## config.mk

```make
export PLATFORM = ihp-sg13g2
export DESIGN_NAME = mult_accum
export DESIGN_NICKNAME = d
export VERILOG_FILES = /design/src/rtl/mult_pkg.sv /design/src/rtl/mult_accum.sv
export SDC_FILE = /design/constraint.sdc
export NUM_CORES = 1
export LEC_CHECK = 0
export ABC_CLOCK_PERIOD_IN_PS = 3400
export BUFFER_PORTS_ARGS = -buffer_cell sg13g2_buf_2
export CORE_AREA = 18 18 293 323
export CTS_BUF_LIST = sg13g2_buf_8
export DETAILED_ROUTE_END_ITERATION = 7
export DIE_AREA = 0 0 311 341
export SLEW_MARGIN = 10
export SYNTH_ARGS = -nofsm -noshare
export SYNTH_HDL_FRONTEND = slang
export SYNTH_SLANG_ARGS = --single-unit
```

## constraint.sdc

```tcl
create_clock -name clk -period 3.4 [get_ports clk]
set_input_delay 0.17 -clock clk [delete_from_list [all_inputs] [get_ports clk]]
set_output_delay 0.17 -clock clk [all_outputs]
set_load 0.02 [all_outputs]
```

## src/rtl/mult_pkg.sv

```systemverilog
// -----------------------------------------------------------------------------
// mult_pkg
// Shared definitions for the multiply-accumulate datapath: default widths of
// the product, accumulator and beat counter, and the accumulator state
// enumeration.
// -----------------------------------------------------------------------------
package mult_pkg;

  // Product width delivered by the upstream 36x36 multiplier.
  localparam int unsigned PROD_W_DEF = 32'd72;
  // Accumulator width; must be at least the product width.
  localparam int unsigned ACC_W_DEF  = 32'd80;
  // Beat-counter width.
  localparam int unsigned CNT_W_DEF  = 32'd16;

  typedef enum logic [1:0] {
    ST_IDLE  = 2'd0,
    ST_ACCUM = 2'd1,
    ST_HOLD  = 2'd2
  } state_t;

endpackage

```

## src/rtl/mult_accum.sv

```systemverilog
// -----------------------------------------------------------------------------
// mult_accum
// Sums a group of unsigned products (one beat per cycle, bubbles allowed) and
// presents the group result until the downstream side takes it.
//
// Ports:
//   clk        in   single clock, rising edge
//   rst        in   synchronous active-high reset
//   in_prod    in   PROD_W  unsigned product
//   in_valid   in   in_prod/in_last valid
//   in_last    in   final beat of a group
//   in_ready   out  a beat is accepted this cycle when in_valid is also high
//   out_sum    out  ACC_W   group sum modulo 2^ACC_W
//   out_count  out  CNT_W   number of beats in the group, saturating
//   out_ovf    out  sticky carry-out of the accumulator within the group
//   out_valid  out  result valid
//   out_ready  in   downstream accepts the result
// -----------------------------------------------------------------------------
module mult_accum
  import mult_pkg::*;
#(
  parameter int unsigned PROD_W = PROD_W_DEF,
  parameter int unsigned ACC_W  = ACC_W_DEF,
  parameter int unsigned CNT_W  = CNT_W_DEF
) (
  input  logic              clk,
  input  logic              rst,
  input  logic [PROD_W-1:0] in_prod,
  input  logic              in_valid,
  input  logic              in_last,
  output logic              in_ready,
  output logic [ACC_W-1:0]  out_sum,
  output logic [CNT_W-1:0]  out_count,
  output logic              out_ovf,
  output logic              out_valid,
  input  logic              out_ready
);

  localparam logic [CNT_W-1:0] CNT_ONE = CNT_W'(1);
  localparam logic [CNT_W-1:0] CNT_MAX = {CNT_W{1'b1}};

  state_t             state_r;
  state_t             state_nx;
  logic [ACC_W-1:0]   acc_r;
  logic [ACC_W-1:0]   acc_nx;
  logic [CNT_W-1:0]   cnt_r;
  logic [CNT_W-1:0]   cnt_nx;
  logic               ovf_r;
  logic               ovf_nx;
  logic               valid_r;
  logic               valid_nx;
  logic               accept_s;
  logic [ACC_W-1:0]   prod_ext_s;
  logic [ACC_W:0]     sum_ext_s;
  logic [CNT_W-1:0]   cnt_inc_s;

  // Ready is forced low during reset so no beat is counted as taken then.
  assign in_ready   = (!rst) && (state_r != ST_HOLD);
  assign accept_s   = in_valid && in_ready;
  assign prod_ext_s = ACC_W'(in_prod);
  // One extra bit on the adder captures the carry-out for the sticky flag.
  assign sum_ext_s  = {1'b0, acc_r} + {1'b0, prod_ext_s};
  assign cnt_inc_s  = (cnt_r == CNT_MAX) ? cnt_r : (cnt_r + CNT_ONE);

  // Next-state and datapath update logic.
  always_comb begin
    state_nx = state_r;
    acc_nx   = acc_r;
    cnt_nx   = cnt_r;
    ovf_nx   = ovf_r;
    valid_nx = valid_r;
    case (state_r)
      ST_IDLE: begin
        if (accept_s) begin
          acc_nx   = prod_ext_s;
          cnt_nx   = CNT_ONE;
          ovf_nx   = 1'b0;
          state_nx = in_last ? ST_HOLD : ST_ACCUM;
          valid_nx = in_last;
        end else begin
          state_nx = ST_IDLE;
        end
      end
      ST_ACCUM: begin
        if (accept_s) begin
          acc_nx   = sum_ext_s[ACC_W-1:0];
          cnt_nx   = cnt_inc_s;
          ovf_nx   = ovf_r | sum_ext_s[ACC_W];
          state_nx = in_last ? ST_HOLD : ST_ACCUM;
          valid_nx = in_last;
        end else begin
          state_nx = ST_ACCUM;
        end
      end
      ST_HOLD: begin
        if (valid_r && out_ready) begin
          state_nx = ST_IDLE;
          valid_nx = 1'b0;
        end else begin
          state_nx = ST_HOLD;
        end
      end
      default: begin
        state_nx = ST_IDLE;
        valid_nx = 1'b0;
      end
    endcase
  end

  // State and result registers with synchronous reset.
  always_ff @(posedge clk) begin
    if (rst) begin
      state_r <= ST_IDLE;
      acc_r   <= {ACC_W{1'b0}};
      cnt_r   <= {CNT_W{1'b0}};
      ovf_r   <= 1'b0;
      valid_r <= 1'b0;
    end else begin
      state_r <= state_nx;
      acc_r   <= acc_nx;
      cnt_r   <= cnt_nx;
      ovf_r   <= ovf_nx;
      valid_r <= valid_nx;
    end
  end

  assign out_sum   = acc_r;
  assign out_count = cnt_r;
  assign out_ovf   = ovf_r;
  assign out_valid = valid_r;

endmodule

```

==> metrics <==
RSZ-0062 raised after global routing no; post-DR vias/cell 6.38; final hold vios 0; final setup vio count 0; starting density of the core 0.247; grt total ovfl 0; die extent in x 311 µm; Critical Path AT 3.10 ns; hpwl dp 45600 µm; clock latency on the worst-skew pair 0.26 ns; Mean Syn Cell Area 12.0 µm²; number of global-route vias before repair 11500; footprint of the multi-input gates 0.0129 mm²; worst vdd rail ir drop 3.34 mV; Crit. End Element flop; clock slew at reported path FFs 0.04 ns; final worst-path cycle share 0.876; Ys Warns 1; routed len/inst 29.5 µm; initial antenna violation count 0; post-synthesis sequential area ratio 0.239; Yosys reg bits 100; top cells by count, synth nor2_1 (184), o21ai_1 (182), buf_1 (164); Pwr Density 156 mW/mm²; max-cap violations 0; first-pass detailed-route iteration total 5; share of the synthesized area in the top cell type 0.239; core footprint 0.0830 mm²; Place WS 0.490 ns; Relative slew margins 0.726; TNS Setup 0 ns; post-CTS setup buffer count 0; post-synthesis cell type count 38; most common cell in the synthesized netlist nor2_1; largest net degree at the start of global routing 17; Post-DRT Antenna Nets 0; top cells by area, synth dfrbpq_1 (24%), o21ai_1 (8.0%), nor2_1 (6.5%); clock buffer depth 2; DIE AREA 0.106 mm²; GPL Wtd Cong 0.508; crit-path max FO 7; Post-Route WL 55500 µm; first-pass GRT wire length 83300 µm; Tapcell Cnt 0; CTS tree done; Worst Hold Class in2reg; Worst Skew 0.0159 ns; I/O Pins 176; DR WL Metal3 24800 µm; ys flop type dfrbpq_1; TritonCTS Sinks 100; max-fanout violation count 1; failing checks fanout limit; # diodes 0; share of cells above drive strength 1 0.110; htree depth 4; num rows 80; fin crit period 2.98 ns; CP Launch Type flop; clock buffer count from CTS 17; Metal4 wire length 2900 µm; cell count after synthesis 1705; DR vias 12000; f_max 0.336 GHz; outcome complete, but fails checks; fin nets 1949; area delta synth->final 7.38%; max-slew violation count 0; DRT iter0 DRCs 990; critical path type reg2reg; area of the mapped netlist 0.0205 mm²; drc violations 0; Metal2 WL 27700 µm; clock root buffer buf_8; Worst-Margin Slew 0.686 ns; final worst slack 0.422 ns; Synth area leader dfrbpq_1; Port-buffer cells 175; Reg area 0.00490 mm²; Filler Cells Inserted 5868; Req. time, crit path 3.52 ns; Overall Global Routing Usage 0.0679; Vert. Die Dim 341 µm; leakage power 3.86 µW
==> worst max-delay path: stages, from the launching register on <==
cell and delay (ns):
dfrbpq_1 0.23, a22oi_1 0.13, o21ai_1 0.30, a21oi_1 0.13, or4_1 0.31, a21oi_2 0.10
or3_2 0.16, a221oi_1 0.09, buf_2 0.16, o21ai_1 0.22, nand3_1 0.25, a221oi_1 0.31
nor2_2 0.11, mux2_1 0.14, o21ai_1 0.10, nand4_1 0.11
==> cells in the final DEF, fill, tap and decap left out, types with 19 or more instances in the layout <==
master    synthesis  final
nor2_1          184    184
o21ai_1         182    182
buf_2            54    176
nand2_1         150    150
a21oi_1         119    119
buf_1           164    116
inv_1           103    115
dfrbpq_1        100    100
tiehi             1    100
mux2_1           71     71
a22oi_1          68     68
a221oi_1         62     62
xnor2_1          59     59
and2_1           37     37
nand3_1          36     36
xor2_1           35     35
or2_1            32     32
nor2b_1          31     31
nor3_1           31     31
a21o_1           29     29
nand2b_1         25     25
nand4_1          20     20
and3_1           19     19
==> stage by stage <==
stage	total power (µW)	hold WS [ns]	instances	instance area, µm²	utilization
global placement	2690	0.288	1852	21600	0.260
global route	3630	0.0303	1882	22000	0.265
floorplan	2480	0.280	1804	21200	-
finish	3440	0.0967	1882	22000	0.265
CTS	3470	0.0368	1881	22000	0.265
detailed placement	2710	0.284	1852	21600	0.260
==> worst paths after layout <==
check	start	end	slack [ns]	depth (start not counted)
worst min-delay path	in_last	state_r[1]	0.1	3
worst max-delay path	out_sum[1]	out_sum[66]	0.42	15
worst max register to register	out_sum[1]	out_sum[66]	0.42	15
worst min register to register	out_ovf	out_ovf	0.29	2
==> report_power, final <==
group          internal (µW)  switching (µW)  total, µW
combinational            378             569        947
sequential              1680            73.8       1750
clock                    376             361        740
total                   2430            1000       3440
==> cell type report <==
class | instances | share of cell area
Tie cell | 100 | 0.0329
Timing Repair Buffer | 293 | 0.111
Clock buffer | 17 | 0.0182
Sequential cell | 100 | 0.222
Multi-Input combinational cell | 1257 | 0.587
Clock inverter | 12 | 0.00296
Inverter | 103 | 0.0254
==> kinds of logic after synthesis <==
group / count (synthesis) / synth area share
other: 1 / 0.000354
xor gates and xnor gates: 94 / 0.0665
buffers and inverters: 347 / 0.131
AOI/OAI and AO/OA: 462 / 0.232
and+or+nand+nor: 630 / 0.268
DFF: 100 / 0.239
muxes: 71 / 0.0628
==> per-layer routing <==
metal	track usage	vias to the layer above	part of all wire
Metal5	0	-	0.00022
Metal4	0.00361	5	0.052
Metal3	0.108	423	0.45
Metal2	0.167	5469	0.50
Metal1	-	6112	-
==> state kept, by name (all words and copies together), names as in the netlist <==
name       count
out_sum       80
out_count     16
out_ovf        1
out_valid      1
state_r        2
==> repair_timing <==
| item | 4_1_cts | 5_1_grt |
|---|---|---|
| resized for setup | 0 | 0 |
| hold buffers | 0 | 1 |
| hold endpoints to repair | 0 | 2 |
Power figures use the tool's default switching activity.
